<file path="config.mk">
export PLATFORM = ihp-sg13g2
export DESIGN_NAME = clint_mh
export DESIGN_NICKNAME = d
export VERILOG_FILES = /design/src/rtl/clint_mh.sv
export SDC_FILE = /design/constraint.sdc
export NUM_CORES = 1
export LEC_CHECK = 0
export BUFFER_PORTS_ARGS = -buffer_cell sg13g2_buf_1
export CAP_MARGIN = 30
export CORE_MARGIN = 24
export CORE_UTILIZATION = 61
export DETAILED_ROUTE_END_ITERATION = 10
export PLACE_DENSITY = 0.82
export SETUP_SLACK_MARGIN = 0.2
export SYNTH_ARGS = -nofsm -noshare
export SYNTH_HDL_FRONTEND = slang
export SYNTH_SLANG_ARGS = --single-unit
</file>
<file path="constraint.sdc">
create_clock -name clk_i -period 4.3 [get_ports clk_i]
set_clock_uncertainty 0.2 [all_clocks]
set_input_delay 0 -clock clk_i [delete_from_list [all_inputs] [get_ports clk_i]]
set_output_delay 0 -clock clk_i [all_outputs]
set_load 0.02 [all_outputs]
</file>
<file path="src/rtl/clint_mh.sv">
// clint_mh -- multi-hart Core Local Interruptor on a Wishbone slave port.
//
// A shared 64-bit mtime advances once every TICK_DIV clocks. Each hart has
// its own 64-bit mtimecmp and a 1-bit msip. Both interrupt outputs are
// registered and therefore lag the register state by one cycle.
//
// Handshake: a request is valid while wb_cyc_i & wb_stb_i. A valid request
// that is not already being acknowledged is accepted on a clock edge. On that
// same edge a write commits, read data is captured, and wb_ack_o rises for
// exactly one cycle. wb_dat_o is zero whenever wb_ack_o is low.
//
// Ports:
//   clk_i, rst_ni            clock, synchronous active-low reset
//   wb_cyc_i, wb_stb_i       Wishbone cycle / strobe
//   wb_we_i                  1 = write
//   wb_adr_i[31:0]           byte address; only [15:2] is decoded
//   wb_dat_i[31:0]           write data
//   wb_sel_i[3:0]            byte-lane enables
//   wb_dat_o[31:0]           registered read data
//   wb_ack_o                 single-cycle acknowledge
//   timer_irq_o[NUM_HARTS]   MTIP per hart (mtime >= mtimecmp[h])
//   soft_irq_o[NUM_HARTS]    MSIP per hart
module clint_mh #(
  parameter int NUM_HARTS = 2,
  parameter int TICK_DIV  = 1
) (
  input  logic                 clk_i,
  input  logic                 rst_ni,
  input  logic                 wb_cyc_i,
  input  logic                 wb_stb_i,
  input  logic                 wb_we_i,
  input  logic [31:0]          wb_adr_i,
  input  logic [31:0]          wb_dat_i,
  input  logic [3:0]           wb_sel_i,
  output logic [31:0]          wb_dat_o,
  output logic                 wb_ack_o,
  output logic [NUM_HARTS-1:0] timer_irq_o,
  output logic [NUM_HARTS-1:0] soft_irq_o
);

  localparam int PW = (TICK_DIV > 1) ? $clog2(TICK_DIV) : 1;
  localparam logic [PW-1:0] PS_MAX = PW'(TICK_DIV - 1);

  logic [63:0]          mtime_q;
  logic [PW-1:0]        ps_q;
  logic [63:0]          mtimecmp_q [NUM_HARTS];
  logic [NUM_HARTS-1:0] msip_q;
  logic                 ack_q;
  logic [31:0]          dat_q;
  logic [NUM_HARTS-1:0] timer_irq_q;
  logic [NUM_HARTS-1:0] soft_irq_q;

  logic        access;
  logic        wr;
  logic        tick;
  logic [15:0] off;
  logic        sel_msip, sel_cmp, sel_mtime, hi;
  logic [3:0]  hart_msip, hart_cmp;
  logic [31:0] rdata;
  logic        unused_adr;

  // Accept only when not already acknowledging, so a held request is
  // serviced every other cycle.
  assign access = wb_cyc_i & wb_stb_i & ~ack_q;
  assign wr     = access & wb_we_i;
  assign tick   = (ps_q == PS_MAX);
  assign off    = wb_adr_i[15:0];

  // Region decode. The per-hart index is matched inside the loops below,
  // so an index at or beyond NUM_HARTS matches nothing and behaves as
  // unmapped.
  assign sel_msip  = (off[15:6] == 10'h000);
  assign sel_cmp   = (off[15:7] == 9'h080);
  assign sel_mtime = (off[15:3] == 13'h17FF);
  assign hi        = off[2];
  assign hart_msip = off[5:2];
  assign hart_cmp  = off[6:3];

  assign unused_adr = ^{wb_adr_i[31:16], wb_adr_i[1:0]};

  function automatic logic [31:0] merge_lanes(input logic [31:0] old_v,
                                              input logic [31:0] new_v,
                                              input logic [3:0]  sel);
    logic [31:0] res;
    for (int k = 0; k < 4; k++) begin
      res[8*k +: 8] = sel[k] ? new_v[8*k +: 8] : old_v[8*k +: 8];
    end
    return res;
  endfunction

  always_comb begin
    rdata = 32'h0;
    for (int h = 0; h < NUM_HARTS; h++) begin
      if (sel_msip && hart_msip == 4'(h)) rdata = {31'h0, msip_q[h]};
      if (sel_cmp && hart_cmp == 4'(h)) begin
        rdata = hi ? mtimecmp_q[h][63:32] : mtimecmp_q[h][31:0];
      end
    end
    if (sel_mtime) rdata = hi ? mtime_q[63:32] : mtime_q[31:0];
  end

  always_ff @(posedge clk_i) begin
    if (!rst_ni) begin
      mtime_q     <= 64'h0;
      ps_q        <= '0;
      msip_q      <= '0;
      ack_q       <= 1'b0;
      dat_q       <= 32'h0;
      timer_irq_q <= '0;
      soft_irq_q  <= '0;
      for (int h = 0; h < NUM_HARTS; h++) mtimecmp_q[h] <= '1;
    end else begin
      ack_q <= access;
      dat_q <= (access && !wb_we_i) ? rdata : 32'h0;

      // A software write to mtime wins over the tick and restarts the
      // prescaler; only the addressed half changes, with no carry.
      if (wr && sel_mtime) begin
        ps_q <= '0;
        if (hi) mtime_q[63:32] <= merge_lanes(mtime_q[63:32], wb_dat_i, wb_sel_i);
        else    mtime_q[31:0]  <= merge_lanes(mtime_q[31:0], wb_dat_i, wb_sel_i);
      end else if (tick) begin
        ps_q    <= '0;
        mtime_q <= mtime_q + 64'h1;
      end else begin
        ps_q <= ps_q + 1'b1;
      end

      for (int h = 0; h < NUM_HARTS; h++) begin
        if (wr && sel_cmp && hart_cmp == 4'(h)) begin
          if (hi) mtimecmp_q[h][63:32] <= merge_lanes(mtimecmp_q[h][63:32], wb_dat_i, wb_sel_i);
          else    mtimecmp_q[h][31:0]  <= merge_lanes(mtimecmp_q[h][31:0], wb_dat_i, wb_sel_i);
        end
        if (wr && sel_msip && hart_msip == 4'(h) && wb_sel_i[0]) msip_q[h] <= wb_dat_i[0];
        timer_irq_q[h] <= (mtime_q >= mtimecmp_q[h]);
      end
      soft_irq_q <= msip_q;
    end
  end

  assign wb_ack_o    = ack_q;
  assign wb_dat_o    = dat_q;
  assign timer_irq_o = timer_irq_q;
  assign soft_irq_o  = soft_irq_q;

endmodule

</file>
<file path="ihp-sg13g2_excerpts/config.mk">
# Excerpt of ihp-sg13g2/config.mk
# A value set with ?= is a default, which the design's own settings replace.
export DONT_USE_CELLS += \
sg13g2_lgcp_1 \
sg13g2_sighold \
sg13g2_slgcp_1 \
sg13g2_dfrbp_2
export IO_PLACER_V ?= Metal2
export IO_PLACER_H ?= Metal3
export MIN_ROUTING_LAYER    ?= Metal2
export MAX_ROUTING_LAYER    ?= Metal5
</file>
<file path="ihp-sg13g2_excerpts/tech.lef">
# Excerpt of ihp-sg13g2/lef/sg13g2_tech.lef
LAYER Metal1
  TYPE ROUTING ;
  DIRECTION HORIZONTAL ;
  PITCH 0.42 ;
  WIDTH 0.16 ;
END Metal1
LAYER Metal2
  TYPE ROUTING ;
  DIRECTION VERTICAL ;
  PITCH 0.48 ;
  WIDTH 0.20 ;
END Metal2
LAYER Metal3
  TYPE ROUTING ;
  DIRECTION HORIZONTAL ;
  PITCH 0.42 ;
  WIDTH 0.20 ;
END Metal3
LAYER Metal4
  TYPE ROUTING ;
  DIRECTION VERTICAL ;
  PITCH 0.48 ;
  WIDTH 0.20 ;
END Metal4
LAYER Metal5
  TYPE ROUTING ;
  DIRECTION HORIZONTAL ;
  PITCH 0.42 ;
  WIDTH 0.20 ;
END Metal5
# Excerpt of ihp-sg13g2/lef/sg13g2_stdcell.lef
SITE CoreSite
  CLASS CORE ;
  SIZE 0.48 BY 3.78 ;
END CoreSite
</file>
<file path="ihp-sg13g2_excerpts/setRC.tcl">
# Excerpt of ihp-sg13g2/setRC.tcl
# kohm/um and pF/um, for estimates until the routed wires are extracted.
set_layer_rc -layer Metal2 -resistance 2.53519E-03 -capacitance 1.69121E-04
set_layer_rc -layer Metal3 -resistance 1.54329E-03 -capacitance 1.82832E-04
set_layer_rc -layer Metal4 -resistance 6.31424E-04 -capacitance 1.66454E-04
set_layer_rc -layer Metal5 -resistance 6.84051E-04 -capacitance 8.57431E-05
set_wire_rc -signal -resistance 2.07259E-03 -capacitance 1.73072E-04
set_wire_rc -clock -resistance 2.48603E-03 -capacitance 1.44812E-04
</file>
<file path="ihp-sg13g2_excerpts/cells.lib">
/* Parts of the Liberty data used for synthesis and timing (excerpt, values as in the source).
   Cells: for some kinds of gate, the type with the most total area after synthesis (run 1). It also
   covers part of the worst setup path after layout (run 1). Some of that path's arcs have their
   delay table, in full. The other tables are samples, cut to their first index points. Other cells,
   attributes and tables are omitted. */
/* ihp-sg13g2/lib/sg13g2_stdcell_typ_1p20V_25C.lib */
library (sg13g2_stdcell_typ_1p20V_25C) {
  delay_model : table_lookup;
  capacitive_load_unit (1,pf);
  leakage_power_unit : "1pW";
  time_unit : "1ns";
  voltage_unit : "1V";
  input_threshold_pct_fall : 50;
  input_threshold_pct_rise : 50;
  nom_temperature : 25;
  nom_voltage : 1.2;
  output_threshold_pct_fall : 50;
  output_threshold_pct_rise : 50;
  slew_lower_threshold_pct_fall : 20;
  slew_lower_threshold_pct_rise : 20;
  slew_upper_threshold_pct_fall : 80;
  slew_upper_threshold_pct_rise : 80;
  operating_conditions (sg13g2_stdcell_typ_1p20V_25C) {
    process : 1;
    temperature : 25;
    voltage : 1.2;
  }
  lu_table_template (TIMING_DELAY_7x7ds1) {
    variable_1 : input_net_transition;
    variable_2 : total_output_net_capacitance;
  }
  power_lut_template (passive_POWER_7x1ds1) {
    variable_1 : input_transition_time;
  }
  cell (sg13g2_a21oi_1) {
    area : 9.072;
    cell_leakage_power : 114.477;
    pin (Y) {
      direction : "output";
      function : "!((A1*A2)+B1)";
    }
    pin (A1) {
      direction : "input";
      capacitance : 0.00301392;
    }
    pin (A2) {
      direction : "input";
      capacitance : 0.00304949;
    }
    pin (B1) {
      direction : "input";
      capacitance : 0.00287829;
    }
  }
  cell (sg13g2_dfrbpq_1) {
    area : 48.9888;
    cell_leakage_power : 510.516;
    pin (Q) {
      direction : "output";
      function : "IQ";
      timing () {
        related_pin : "CLK";
        timing_sense : non_unate;
        timing_type : rising_edge;
        cell_fall (TIMING_DELAY_7x7ds1) {
          index_1 ("0.0186, 0.0966, 0.174, 0.3294, 0.6408, 1.263, 2.5074");
          index_2 ("0.001, 0.0234, 0.039, 0.0648, 0.108, 0.18, 0.3");
          values ( \
            "0.154285, 0.209118, 0.243731, 0.300859, 0.396453, 0.555453, 0.820278", \
            "0.191894, 0.246853, 0.281603, 0.338701, 0.434144, 0.593605, 0.857955", \
            "0.217177, 0.272107, 0.306819, 0.363899, 0.459339, 0.618299, 0.883161", \
            "0.253708, 0.308658, 0.343414, 0.400468, 0.495945, 0.654813, 0.919667", \
            "0.304544, 0.359502, 0.394272, 0.451322, 0.546755, 0.705678, 0.97054", \
            "0.373717, 0.428682, 0.463415, 0.520528, 0.615938, 0.774976, 1.03977", \
            "0.460282, 0.51517, 0.549932, 0.607023, 0.702482, 0.861511, 1.12629" \
          );
        }
      }
    }
    pin (CLK) {
      direction : "input";
      capacitance : 0.00276968;
      internal_power () {
        rise_power (passive_POWER_7x1ds1) {
          index_1 ("0.0186, 0.0966");
          values ( \
            "0.0110468, 0.0106605" \
          );
        }
      }
    }
    pin (D) {
      direction : "input";
      capacitance : 0.00141962;
    }
    pin (RESET_B) {
      direction : "input";
      capacitance : 0.00508666;
    }
    ff (IQ,IQN) {
      clear : "RESET_B'";
      clocked_on : "CLK";
      next_state : "D";
    }
  }
  cell (sg13g2_dlygate4sd3_1) {
    area : 16.3296;
    pin (X) {
      direction : "output";
      function : "A";
      timing () {
        related_pin : "A";
        timing_sense : positive_unate;
        timing_type : combinational;
        cell_rise (TIMING_DELAY_7x7ds1) {
          index_1 ("0.0186, 0.0966, 0.174, 0.3294, 0.6408, 1.263, 2.5074");
          index_2 ("0.001, 0.0234, 0.039, 0.0648, 0.108, 0.18, 0.3");
          values ( \
            "0.345051, 0.422955, 0.467798, 0.540285, 0.660611, 0.859992, 1.19218", \
            "0.385669, 0.463611, 0.508373, 0.581009, 0.70106, 0.900757, 1.23277", \
            "0.415674, 0.493533, 0.53849, 0.610883, 0.731079, 0.930462, 1.26296", \
            "0.461351, 0.539393, 0.584227, 0.656789, 0.776793, 0.976513, 1.30874", \
            "0.528205, 0.60632, 0.651133, 0.723748, 0.843957, 1.04332, 1.37549", \
            "0.623385, 0.701443, 0.746487, 0.818748, 0.938895, 1.13876, 1.4709", \
            "0.743936, 0.822147, 0.867085, 0.939523, 1.05976, 1.25922, 1.59155" \
          );
        }
      }
    }
    pin (A) {
      direction : "input";
      capacitance : 0.00150175;
    }
  }
  cell (sg13g2_mux2_1) {
    area : 18.144;
    cell_leakage_power : 246.339;
    pin (X) {
      direction : "output";
      function : "(!S*A0)+(S*A1)";
    }
    pin (A0) {
      direction : "input";
      capacitance : 0.00278055;
    }
    pin (A1) {
      direction : "input";
      capacitance : 0.00288461;
    }
    pin (S) {
      direction : "input";
      capacitance : 0.00505031;
    }
  }
  cell (sg13g2_nor2_1) {
    area : 7.2576;
    cell_leakage_power : 82.9235;
    pin (Y) {
      direction : "output";
      function : "!(A+B)";
      timing () {
        related_pin : "B";
        timing_sense : negative_unate;
        timing_type : combinational;
        cell_rise (TIMING_DELAY_7x7ds1) {
          index_1 ("0.0186, 0.0966, 0.174, 0.3294, 0.6408, 1.263, 2.5074");
          index_2 ("0.001, 0.0234, 0.039, 0.0648, 0.108, 0.18, 0.3");
          values ( \
            "0.0354437, 0.167884, 0.257977, 0.406183, 0.654438, 1.06774, 1.75696", \
            "0.0583183, 0.203188, 0.293381, 0.442158, 0.690831, 1.10461, 1.79402", \
            "0.0706742, 0.236449, 0.327929, 0.476635, 0.725244, 1.14, 1.82824", \
            "0.0875366, 0.294866, 0.395804, 0.54924, 0.798443, 1.21217, 1.90141", \
            "0.110238, 0.382659, 0.507416, 0.682432, 0.944948, 1.36212, 2.05097", \
            "0.139966, 0.503209, 0.664244, 0.885028, 1.19355, 1.64636, 2.34522", \
            "0.178398, 0.659607, 0.878351, 1.16965, 1.5666, 2.11326, 2.89652" \
          );
        }
      }
    }
    pin (A) {
      direction : "input";
      capacitance : 0.00304068;
    }
    pin (B) {
      direction : "input";
      capacitance : 0.00291906;
    }
  }
  cell (sg13g2_o21ai_1) {
    area : 9.072;
    cell_leakage_power : 126.64;
    pin (Y) {
      direction : "output";
      function : "!((A1+A2)*B1)";
    }
    pin (A1) {
      direction : "input";
      capacitance : 0.00337155;
    }
    pin (A2) {
      direction : "input";
      capacitance : 0.0033406;
    }
    pin (B1) {
      direction : "input";
      capacitance : 0.00320963;
    }
  }
}
</file>
# ---- Cells and area after synthesis (run 1), for the excerpt's cell types
# cell n total_area_um2
set synth_cell_usage {}
lappend synth_cell_usage {dfrbpq_1 232 11365.4}
lappend synth_cell_usage {mux2_1 102 1850.7}
lappend synth_cell_usage {o21ai_1 187 1696.5}
lappend synth_cell_usage {a21oi_1 179 1623.9}
lappend synth_cell_usage {nor2_1 193 1400.7}
lappend synth_cell_usage {{other types (29)} 1097 10470.3}
lappend synth_cell_usage {total 1990 28407.5}

# ---- Slew, load and delay along the final worst setup path (run 1)
# Extracted parasitics: loads include the wires, and delays are computed at the effective capacitance, not at the whole load.
dict set report layout_launch {
  path_type {register to register}
  launch_clock_arrival_ns 0.2907
}
# cell arc edge_in_out wire_delay_in_ns input_slew_ns fanout load_pF cell_delay_ns t_out_ns
set layout_arcs {}
lappend layout_arcs {dfrbpq_1 {CLK -> Q} {rise -> fall} 0.0000 0.0263 2 0.0146 0.1911 0.4817}
lappend layout_arcs {inv_1 {A -> Y} {fall -> rise} 0.0002 0.0528 2 0.0080 0.0523 0.5342}
lappend layout_arcs {and4_1 {B -> X} {rise -> rise} 0.0000 0.0451 2 0.0100 0.1711 0.7054}
lappend layout_arcs {nand2_1 {B -> Y} {rise -> fall} 0.0001 0.0637 2 0.0069 0.0758 0.7813}
lappend layout_arcs {nor4_1 {D -> Y} {fall -> rise} 0.0001 0.0801 4 0.0591 0.7806 1.5619}
lappend layout_arcs {nand2_1 {B -> Y} {rise -> fall} 0.0018 1.0088 3 0.0195 0.3512 1.9149}
lappend layout_arcs {buf_1 {A -> X} {fall -> fall} 0.0003 0.2748 8 0.0363 0.2124 2.1276}
lappend layout_arcs {nor2_1 {B -> Y} {fall -> rise} 0.0004 0.1196 1 0.0078 0.1079 2.2359}
lappend layout_arcs {dlygate4sd3_1 {A -> X} {rise -> rise} 0.0001 0.0946 1 0.0052 0.3994 2.6354}
lappend layout_arcs {a21oi_1 {B1 -> Y} {rise -> fall} 0.0001 0.0423 1 0.0035 0.0356 2.6710}
lappend layout_arcs {dlygate4sd3_1 {A -> X} {fall -> fall} 0.0000 0.0638 1 0.0052 0.3984 3.0694}
dict set report layout_path_end {
  arrival_time_ns 3.0695
  t_required_ns 4.2812
  path_slack_ns 1.2116
}

==> results.sh, run 1 <==
export IMPL_muxShareOfSynthArea_pct=6.51
export IMPL_yosysWarnings=1
export IMPL_start_kind="flip-flop"
export IMPL_fmax_mhz=324
export IMPL_worstPathRequired_ns=4.28
export IMPL_io_pins=110
export IMPL_tightest_slew_ns=1.01
export IMPL_p_per_area_nw_per_um2=149
export IMPL_crit_path_cell_trace="inv_1 > and4_1 > nand2_1 > nor4_1 > nand2_1 > buf_1 > nor2_1 > dlygate4sd3_1 > a21oi_1 > dlygate4sd3_1"
export IMPL_clkPwrFrac_pct=39.2
export IMPL_critPathArrivalTime_ns=3.07
export IMPL_dp_hpwl_um=50900
export IMPL_drv_fanout=0
export IMPL_grt_pass1_vias=14670
export IMPL_dr_pass1_iters=5
export IMPL_clkLatencyLatePin_ns=0.30
export IMPL_antenna_cells=0
export IMPL_p_leak_nw=1010
export IMPL_yosysTopAreaCellShare_pct=40.0
export IMPL_ir_drop_mv=3.51
export IMPL_setup_tns_ns=0
export IMPL_grt_overflow=0
export IMPL_cts_sinks=232
export IMPL_finalCritPeriodShare_pct=71.8
export IMPL_syn_inst=1990
export IMPL_wirelength_um=66800
export IMPL_combinationalPowerShare_pct=3.7
export IMPL_ys_seq_elements=232
export IMPL_final_antenna_net_count=0
export IMPL_status="finished, final reports clean"
export IMPL_critPathSlowestCell="nor4_1"
export IMPL_synth_flop_cell="dfrbpq_1"
export IMPL_p_switching_mw=0.773
export IMPL_num_rows=56
export IMPL_cts_tree="built"
export IMPL_clock_tree_root_cell="buf_8"
export IMPL_p_sw_share_pct=16.0
export IMPL_antenna_found_initial=0
export IMPL_htree_levels=3
export IMPL_drv_cap=0
export IMPL_initial_utilization_pct=62.3
export IMPL_ys_top_cells_by_count="dfrbpq_1 (232), nor2_1 (193), o21ai_1 (187)"
export IMPL_via_count=15526
export IMPL_yosys_area_top_type="dfrbpq_1"
export IMPL_cellInternalPower_mw=4.05
export IMPL_core_area_sq_um=45600
export IMPL_max_slew_margin_pct=59.8
export IMPL_synth_xor_area_share_pct=2.40
export IMPL_critical_path_peak_fanout=8
export IMPL_finalHoldViolCount=0
export IMPL_end_kind="flip-flop"
export IMPL_timing_critical_path_buf_inv=4
export IMPL_cts_buffer_depth=3
export IMPL_final_area_sq_um=32500
export IMPL_crit_family="simple AND/OR/NAND/NOR gates"
export IMPL_holdWs_ns=0.0334
export IMPL_power_frac_seq_pct=57.1
export IMPL_cts_buffers=38
export IMPL_gp_congestion=0.538
export IMPL_post_cts_setup_buffers=0
export IMPL_cts_hold_buf=73
export IMPL_wl_metal3_um=28800
export IMPL_clk_pin_slew_ns=0.03
export IMPL_drv_slew=0
export IMPL_setup_viol=0
export IMPL_wl_per_cell_um=28.7
export IMPL_numPortBuffers=91
export IMPL_rsz0062_at_grt="false"
export IMPL_cts_resized=0
export IMPL_nNetsFinal=2400
export IMPL_drive_above_1_share_pct=2.36
export IMPL_grt_usage_pct=12.5
export IMPL_final_util_pct=71.2
export IMPL_hold_path_class="in -> reg"
export IMPL_wl_metal4_um=5950
export IMPL_yosys_area_share_simple_pct=22.8
export IMPL_synth_most_common_cell="dfrbpq_1"
export IMPL_grt_max_degree=9
export IMPL_synth_area_per_cell_sq_um=14.3
export IMPL_grt_pass1_wl_um=102000
export IMPL_dieArea_sq_um=69600
export IMPL_tap_cell_count=0
export IMPL_drtIter0Drc=1649
export IMPL_synth_comb_area_leader="simple AND/OR/NAND/NOR gates"
export IMPL_drc_errors=0
export IMPL_yosysSeqAreaShare_pct=40.0
export IMPL_postPlaceCellArea_sq_um=29600
export IMPL_synth_area_leaders="dfrbpq_1 (40%), mux2_1 (6.5%), o21ai_1 (6.0%)"
export IMPL_metal2Wirelength_um=31600
export IMPL_via_per_inst=6.67
export IMPL_synth_compound_gate_area_share_pct=18.6
export IMPL_die_x_um=264
export IMPL_slowest_delay_ns=0.78
export IMPL_die_y_um=264
export IMPL_syn_to_final_growth_pct=14.3
export IMPL_syn_area_sq_um=28400
export IMPL_ys_types=34
export IMPL_fin_crit_ns=3.09
export IMPL_crit_type="reg -> reg"
logic make-up (layout without fill, tap and decap cells):
logic type      count (synthesis)  count (layout)
flops                         232             232
simple gates                  731             731
other cells                     2             233
compound gates                533             533
mux                           102             102
buf+inv                       343             450
xor+xnor                       47              47
flip-flops by register name, summed over array words and instances (netlist names):
name	cells
mtimecmp_q	128
mtime_q	64
wb_dat_o	32
msip_q	2
soft_irq_o	2
timer_irq_o	2
ps_q	1
wb_ack_o	1
layout by cell type, fill, tap and decap left out, types with 37 or more instances in the layout:
cell type	count
dlygate4sd3_1	73
tiehi	232
nand3_1	40
nor2b_1	70
dfrbpq_1	232
nand2b_1	104
nand2_1	124
a21oi_1	179
buf_1	236
nor2_1	193
nor3_1	37
a22oi_1	111
inv_1	100
mux2_1	102
o21ai_1	187
final timing paths:
path | start | endpoint | slack [ns] | cells past startpoint
setup reg to reg | wb_ack_o | mtimecmp_q[1][26] | 1.21 | 10
hold / removal | wb_adr_i[14] | wb_dat_o[31] | 0.03 | 6
hold reg to reg | msip_q[0] | soft_irq_o[0] | 0.10 | 1
setup / recovery | wb_ack_o | mtimecmp_q[1][26] | 1.21 | 10
per-stage QoR:
stage          instances  power [mW]  worst slack [ns]
2_1_floorplan       2221        2.88              2.46
3_3_place_gp        2214        2.92              1.77
3_5_place_dp        2214        2.92              1.73
4_1_cts             2328        4.83              1.37
5_1_grt             2328        4.93              1.11
6_report            2328        4.83              1.21
per-layer routing:
| metal | global-route usage (%) | part of all wire [%] |
|---|---|---|
| Metal4 | 0.948 | 8.9 |
| Metal5 | 0.0349 | 0.55 |
| Metal3 | 19.3 | 43 |
| Metal2 | 31.0 | 47 |
worst min-delay path, stage by stage:
cell	delay, ns
buf_1	0.09
and2_1	0.17
nand2_1	0.07
a21oi_1	0.06
a21oi_1	0.05
nor2_1	0.04
cell type report:
cell class	instances	area [sq um]
Inverter	100	544
Timing Repair Buffer	309	2900
Fill cell	2139	13200
Multi-Input combinational cell	1413	14300
Sequential cell	232	11400
Tie cell	233	1690
Clock buffer	41	1660
power by group through the flow:
stage / logic (mW) / clock network (mW) / registers (mW)
floorplan: 0.103 / 0 / 2.78
global placement: 0.146 / 0 / 2.78
detailed placement: 0.149 / 0 / 2.78
CTS: 0.172 / 1.90 / 2.75
global route: 0.195 / 1.98 / 2.75
finish: 0.180 / 1.89 / 2.75
Power figures use the tool's default switching activity.
==> run 2: changes to the inputs <==
Clock period 4.3 ns to 3 ns, I/O delays scaled along.
==> run 2 against run 1 <==
Against the previous run: sequential share of layout area is 0.098 points lower; combinational power rose by 43%; die area unchanged.
==> results.sh, run 2 (same netlist as run 1, synthesis figures left out) <==
export IMPL_r2r_start="wb_ack_o"
export IMPL_reg2reg_to="mtimecmp_q[1][28]"
export IMPL_grt_max_degree=9
export IMPL_hp_start="wb_adr_i[3]"
export IMPL_wirelength_um=66700
export IMPL_initial_utilization_pct=62.3
export IMPL_post_cts_setup_buffers=0
export IMPL_drtIter0Drc=1614
export IMPL_core_area_sq_um=45600
export IMPL_status="finished, final reports clean"
export IMPL_whs_path_depth=6
export IMPL_via_per_inst=6.58
export IMPL_multi_input_area_sq_um=14300
export IMPL_tap_cell_count=0
export IMPL_grt_usage_pct=12.5
export IMPL_fin_crit_ns=2.45
export IMPL_rsz0062_at_grt="false"
export IMPL_antenna_found_initial=0
export IMPL_hold_path_class="in -> reg"
export IMPL_dieArea_sq_um=69600
export IMPL_cts_resized=0
export IMPL_layout_common_cells="buf_1 (254), dfrbpq_1 (232), tiehi (232)"
export IMPL_drv_cap=0
export IMPL_drive_above_1_share_pct=2.39
export IMPL_holdWs_ns=0.0681
export IMPL_final_common_cell="buf_1"
export IMPL_cts_hold_buf=70
export IMPL_numPortBuffers=91
export IMPL_crit_path_cell_trace="inv_1 > and4_1 > nand2_1 > nor4_1 > buf_1 > nand2_1 > nor2_1 > dlygate4sd3_1 > a21oi_1 > dlygate4sd3_1"
export IMPL_antenna_cells=0
export IMPL_htree_levels=3
export IMPL_timing_critical_path_buf_inv=4
export IMPL_finalCritPeriodShare_pct=81.6
export IMPL_nNetsFinal=2416
export IMPL_largest_reg_flops=128
export IMPL_postPlaceCellArea_sq_um=29800
export IMPL_num_rows=56
export IMPL_drv_slew=0
export IMPL_finalHoldViolCount=0
export IMPL_dr_pass1_iters=5
export IMPL_io_pins=110
export IMPL_via_count=15432
export IMPL_max_slew_margin_pct=80.1
export IMPL_die_x_um=264
export IMPL_cts_sinks=232
export IMPL_worstPathRequired_ns=2.97
export IMPL_grt_overflow=0
export IMPL_clk_pin_slew_ns=0.03
export IMPL_grt_pass1_vias=14537
export IMPL_critPathSlowestCell="dlygate4sd3_1"
export IMPL_setup_tns_ns=0
export IMPL_dp_hpwl_um=51100
export IMPL_ff2ff_setup_slack_ns=0.55
export IMPL_crit_type="reg -> reg"
export IMPL_setup_viol=0
export IMPL_regArea_sq_um=11400
export IMPL_end_kind="flip-flop"
export IMPL_start_kind="flip-flop"
export IMPL_p_per_area_nw_per_um2=213
export IMPL_crit_family="buffers and inverters"
export IMPL_final_util_pct=71.4
export IMPL_slowest_delay_ns=0.40
export IMPL_critPathArrivalTime_ns=2.42
export IMPL_wl_per_cell_um=28.5
export IMPL_die_y_um=264
export IMPL_fmax_mhz=409
export IMPL_gp_congestion=0.533
export IMPL_cts_buffer_depth=3
export IMPL_cts_tree="built"
export IMPL_grt_pass1_wl_um=103000
export IMPL_regMostFlops="mtimecmp_q"
export IMPL_syn_to_final_growth_pct=14.6
export IMPL_final_antenna_net_count=0
export IMPL_drv_fanout=0
export IMPL_clkLatencyLatePin_ns=0.30
export IMPL_power_total_mw=6.93
export IMPL_p_leak_nw=1010
export IMPL_rr_worst_depth=10
export IMPL_final_area_sq_um=32600
export IMPL_drc_errors=0
export IMPL_clock_tree_root_cell="buf_8"
export IMPL_ir_drop_mv=6.53
export IMPL_hold_path_end="wb_dat_o[29]"
export IMPL_cts_buffers=38
export IMPL_critical_path_peak_fanout=6
export IMPL_n_fill_cell=2142
export IMPL_tightest_slew_ns=0.500
## run 2: cell types whose count changed in the layout (fill, tap and decap cells not counted)
cell / change
buf_1: +18
buf_2: +1
dlygate4sd3_1: -3
## run 2: how the worst max path moves through the flow
| stage | end | from | slack [ns] | cells past startpoint |
|---|---|---|---|---|
| after detailed placement | mtimecmp_q[0][11] | wb_adr_i[13] | 0.74 | 10 |
| after global placement | mtimecmp_q[1][52] | wb_adr_i[13] | 0.78 | 8 |
| after global routing | mtimecmp_q[1][28] | wb_ack_o | 0.42 | 10 |
| final | mtimecmp_q[1][28] | wb_ack_o | 0.55 | 10 |
| after floorplan | mtime_q[61] | mtime_q[30] | 1.16 | 11 |
| after CTS | mtimecmp_q[1][28] | wb_ack_o | 0.62 | 10 |
## run 2: power by group
group          switching, mW  total, mW  internal, mW
clock network          0.954       2.72          1.77
logic                  0.160      0.258        0.0972
registers            0.00190       3.95          3.95
## run 2: routing by layer
layer | wire length (um) | vias up | track usage, %
Metal1 | - | 7472 | -
Metal2 | 32000 | 7030 | 31.0
Metal3 | 29200 | 918 | 19.5
Metal4 | 5430 | 12 | 0.698
Metal5 | 75 | - | 0
## run 2: worst reg2reg max path: cells and delay by family (launching register included)
kind                   cells  stage delay, ns
AND/OR/NAND/NOR            5            0.81
buffers and inverters      4            1.08
AO/OA/AOI/OAI              1            0.04
flip-flops                 1            0.19
## run 2: metrics by stage
step	setup slack [ns]	std cells
2_1_floorplan	1.16	2221
3_3_place_gp	0.782	2233
3_5_place_dp	0.735	2233
4_1_cts	0.615	2344
5_1_grt	0.423	2344
6_report	0.552	2344
## run 2: area by class of cell
type	count	area share [%]
flip-flops and latches	232	34.9
tie cells	233	5.19
inverters	100	1.67
multi-input cells	1413	43.9
clock buffers	41	5.11
repair buffers	325	9.20
==> run 3: changes to the inputs <==
Settings changed: ABC_AREA set to 1.
Clock period 3 ns to 2.4 ns, I/O delays scaled along.
==> run 3 against run 2 <==
Against the previous run: count of clock-buffer cells in the layout unchanged; hold slack worse by 0.042 ns; via count up 7.1%; register-to-register slack worse by 0.82 ns; the run now ends with negative setup slack unresolved; clock power up 25%; synthesized cell count up 5.2%; fmax down 8.4%; design area up 0.36%; non-clock buffer count up 72.
==> results.sh, run 3 <==
export IMPL_status="complete, but fails checks"
export IMPL_violations="negative setup slack"
export IMPL_via_count=16522
export IMPL_metal4_usage_pct=0.792
export IMPL_clock_tree_root_cell="buf_8"
export IMPL_final_antenna_net_count=0
export IMPL_crit_family="simple AND/OR/NAND/NOR gates"
export IMPL_via_per_inst=6.44
export IMPL_clkLatencyLatePin_ns=0.30
export IMPL_setup_viol=43
export IMPL_largest_reg_flops=128
export IMPL_die_x_um=259
export IMPL_fmax_mhz=374
export IMPL_end_kind="flip-flop"
export IMPL_critPathArrivalTime_ns=2.64
export IMPL_p_leak_nw=886
export IMPL_grt_pass1_wl_um=107000
export IMPL_worstPathRequired_ns=2.37
export IMPL_finalWorstSetupSlack_ns=-0.271
export IMPL_n_fill_cell=1997
export IMPL_core_area_sq_um=43700
export IMPL_ir_drop_mv=8.36
export IMPL_tightest_slew_ns=0.443
export IMPL_die_y_um=259
export IMPL_final_common_cell="o21ai_1"
export IMPL_cts_sinks=232
export IMPL_synth_area_per_cell_sq_um=12.9
export IMPL_dieArea_sq_um=66900
export IMPL_syn_inst=2094
export IMPL_layout_common_cells="o21ai_1 (311), buf_1 (307), nand2_1 (266)"
export IMPL_num_rows=55
export IMPL_numPortBuffers=91
export IMPL_dp_hpwl_um=53500
export IMPL_crit_path_cell_trace="nand3_1 > nor3_2 > nand4_1 > buf_2 > nor3_2 > nand4_1 > buf_2 > nor3_2 > nand4_1 > buf_2 > nor3_2 > nand4_1 > buf_4 > buf_2 > nor3_2 > nand4_1 > nand3_1 > a21oi_1"
export IMPL_syn_to_final_growth_pct=20.8
export IMPL_ys_types=32
export IMPL_critPathSlowestCell="nand4_1"
export IMPL_final_area_sq_um=32700
export IMPL_grt_overflow=0
export IMPL_rsz0062_at_grt="true"
export IMPL_yosysSeqAreaShare_pct=42.0
export IMPL_yosysWarnings=1
export IMPL_synth_flop_cell="dfrbpq_1"
export IMPL_finalHoldViolCount=0
export IMPL_power_total_mw=9.63
export IMPL_drv_fanout=0
export IMPL_finalCritPeriodShare_pct=111
export IMPL_antenna_cells=0
export IMPL_initial_utilization_pct=61.9
export IMPL_gp_congestion=0.551
export IMPL_start_kind="flip-flop"
export IMPL_yosysTopAreaCellShare_pct=42.0
export IMPL_drtIter0Drc=1685
export IMPL_crit_type="reg -> reg"
export IMPL_max_slew_margin_pct=82.3
export IMPL_dr_pass1_iters=5
export IMPL_timing_critical_path_buf_inv=5
export IMPL_r2r_start="mtime_q[2]"
export IMPL_place_ws_ns=-0.0979
export IMPL_htree_levels=3
export IMPL_ys_seq_elements=232
export IMPL_metal3_usage_pct=21.5
export IMPL_grt_pass1_vias=15505
export IMPL_hold_path_class="in -> reg"
export IMPL_grt_max_degree=9
export IMPL_wl_per_cell_um=27.4
export IMPL_nNetsFinal=2638
export IMPL_yosys_area_top_type="dfrbpq_1"
export IMPL_postPlaceCellArea_sq_um=29500
export IMPL_slowest_delay_ns=0.19
export IMPL_regMostFlops="mtimecmp_q"
export IMPL_metal2_usage_pct=33.7
export IMPL_critical_path_peak_fanout=3
export IMPL_setup_tns_ns=-6.22
export IMPL_cts_buffer_depth=3
export IMPL_ys_top_cells_by_count="o21ai_1 (311), nand2_1 (284), inv_1 (262)"
export IMPL_clk_pin_slew_ns=0.03
export IMPL_wirelength_um=70200
export IMPL_cts_tree="built"
export IMPL_busiest_layer="Metal2"
export IMPL_tap_cell_count=0
export IMPL_startpoint="mtime_q[2]"
export IMPL_drive_above_1_share_pct=5.73
export IMPL_p_per_area_nw_per_um2=295
export IMPL_synth_area_leaders="dfrbpq_1 (42%), o21ai_1 (10%), nand2_1 (7.6%)"
export IMPL_io_pins=110
export IMPL_drc_errors=0
export IMPL_drv_cap=0
export IMPL_grt_usage_pct=13.7
export IMPL_synth_most_common_cell="o21ai_1"
export IMPL_drv_slew=0
export IMPL_cts_buffers=38
export IMPL_antenna_found_initial=0
export IMPL_hp_start="wb_sel_i[2]"
export IMPL_syn_area_sq_um=27100
export IMPL_fin_crit_ns=2.67
-- run 3: cell families after synthesis --
kind of cell | after synthesis | synth area share [%]
AO/OA/AOI/OAI | 665 | 24.6
XOR/XNOR | 19 | 1.02
buffers and inverters | 460 | 10.9
flip-flops | 232 | 42.0
multiplexers | 2 | 0.134
other | 2 | 0.0537
AND/OR/NAND/NOR | 714 | 21.3
-- run 3: worst reg2reg max path, stage by stage, from the launching register on --
cell      delay (ns)
dfrbpq_1        0.18
nand3_1         0.16
nor3_2          0.14
nand4_1         0.12
buf_2           0.11
nor3_2          0.09
nand4_1         0.11
buf_2           0.12
nor3_2          0.15
nand4_1         0.13
buf_2           0.11
nor3_2          0.09
nand4_1         0.13
buf_4           0.12
buf_2           0.08
nor3_2          0.13
nand4_1         0.19
nand3_1         0.11
a21oi_1         0.08
-- run 3: per-layer routing --
metal / vias to the layer above / wire [um] / share of wire [%]
Metal1: 7939 / - / -
Metal2: 7492 / 33000 / 47
Metal3: 1072 / 30500 / 44
Metal4: 19 / 6560 / 9.3
Metal5: - / 146 / 0.21
-- run 3: final timing paths --
kind / to / slack [ns] / cells past startpoint
setup / recovery: mtime_q[54] / -0.27 / 18
hold / removal: mtimecmp_q[0][49] / 0.03 / 5
setup reg to reg: mtime_q[54] / -0.27 / 18
hold reg to reg: soft_irq_o[1] / 0.09 / 2
-- run 3: stage by stage --
stage / utilization (%) / instances / hold slack [ns]
after floorplan: - / 2325 / -0.0883
after global placement: 67.4 / 2423 / -0.0137
after detailed placement: 67.4 / 2423 / -0.00988
after CTS: 74.1 / 2545 / 0.0162
after global routing: 74.8 / 2566 / 0.0420
final: 74.8 / 2566 / 0.0261
-- run 3: timing repair --
item | CTS | global route
pin swaps | 19 | 26
endpoints found under the setup margin | 64 | 106
cloned | 0 | 0
hold endpoints to repair | 198 | 0
gates resized for setup | 50 | 33
hold buffers | 47 | 0
setup buffers | 34 | 21
-- run 3: final cells by class --
type                       count  area, sq um  area share, %
clock buffer                  41         1660           5.09
timing repair buffer         397         3560           10.9
inverter                     263         1480           4.53
sequential                   232        11400           34.8
tie                          233         1690           5.17
multi-input combinational   1400        12900           39.5
-- run 3: where the power goes --
part | internal, mW | switching, mW
registers | 5.31 | 0.122
logic | 0.258 | 0.538
clock network | 2.21 | 1.20
total | 7.78 | 1.86
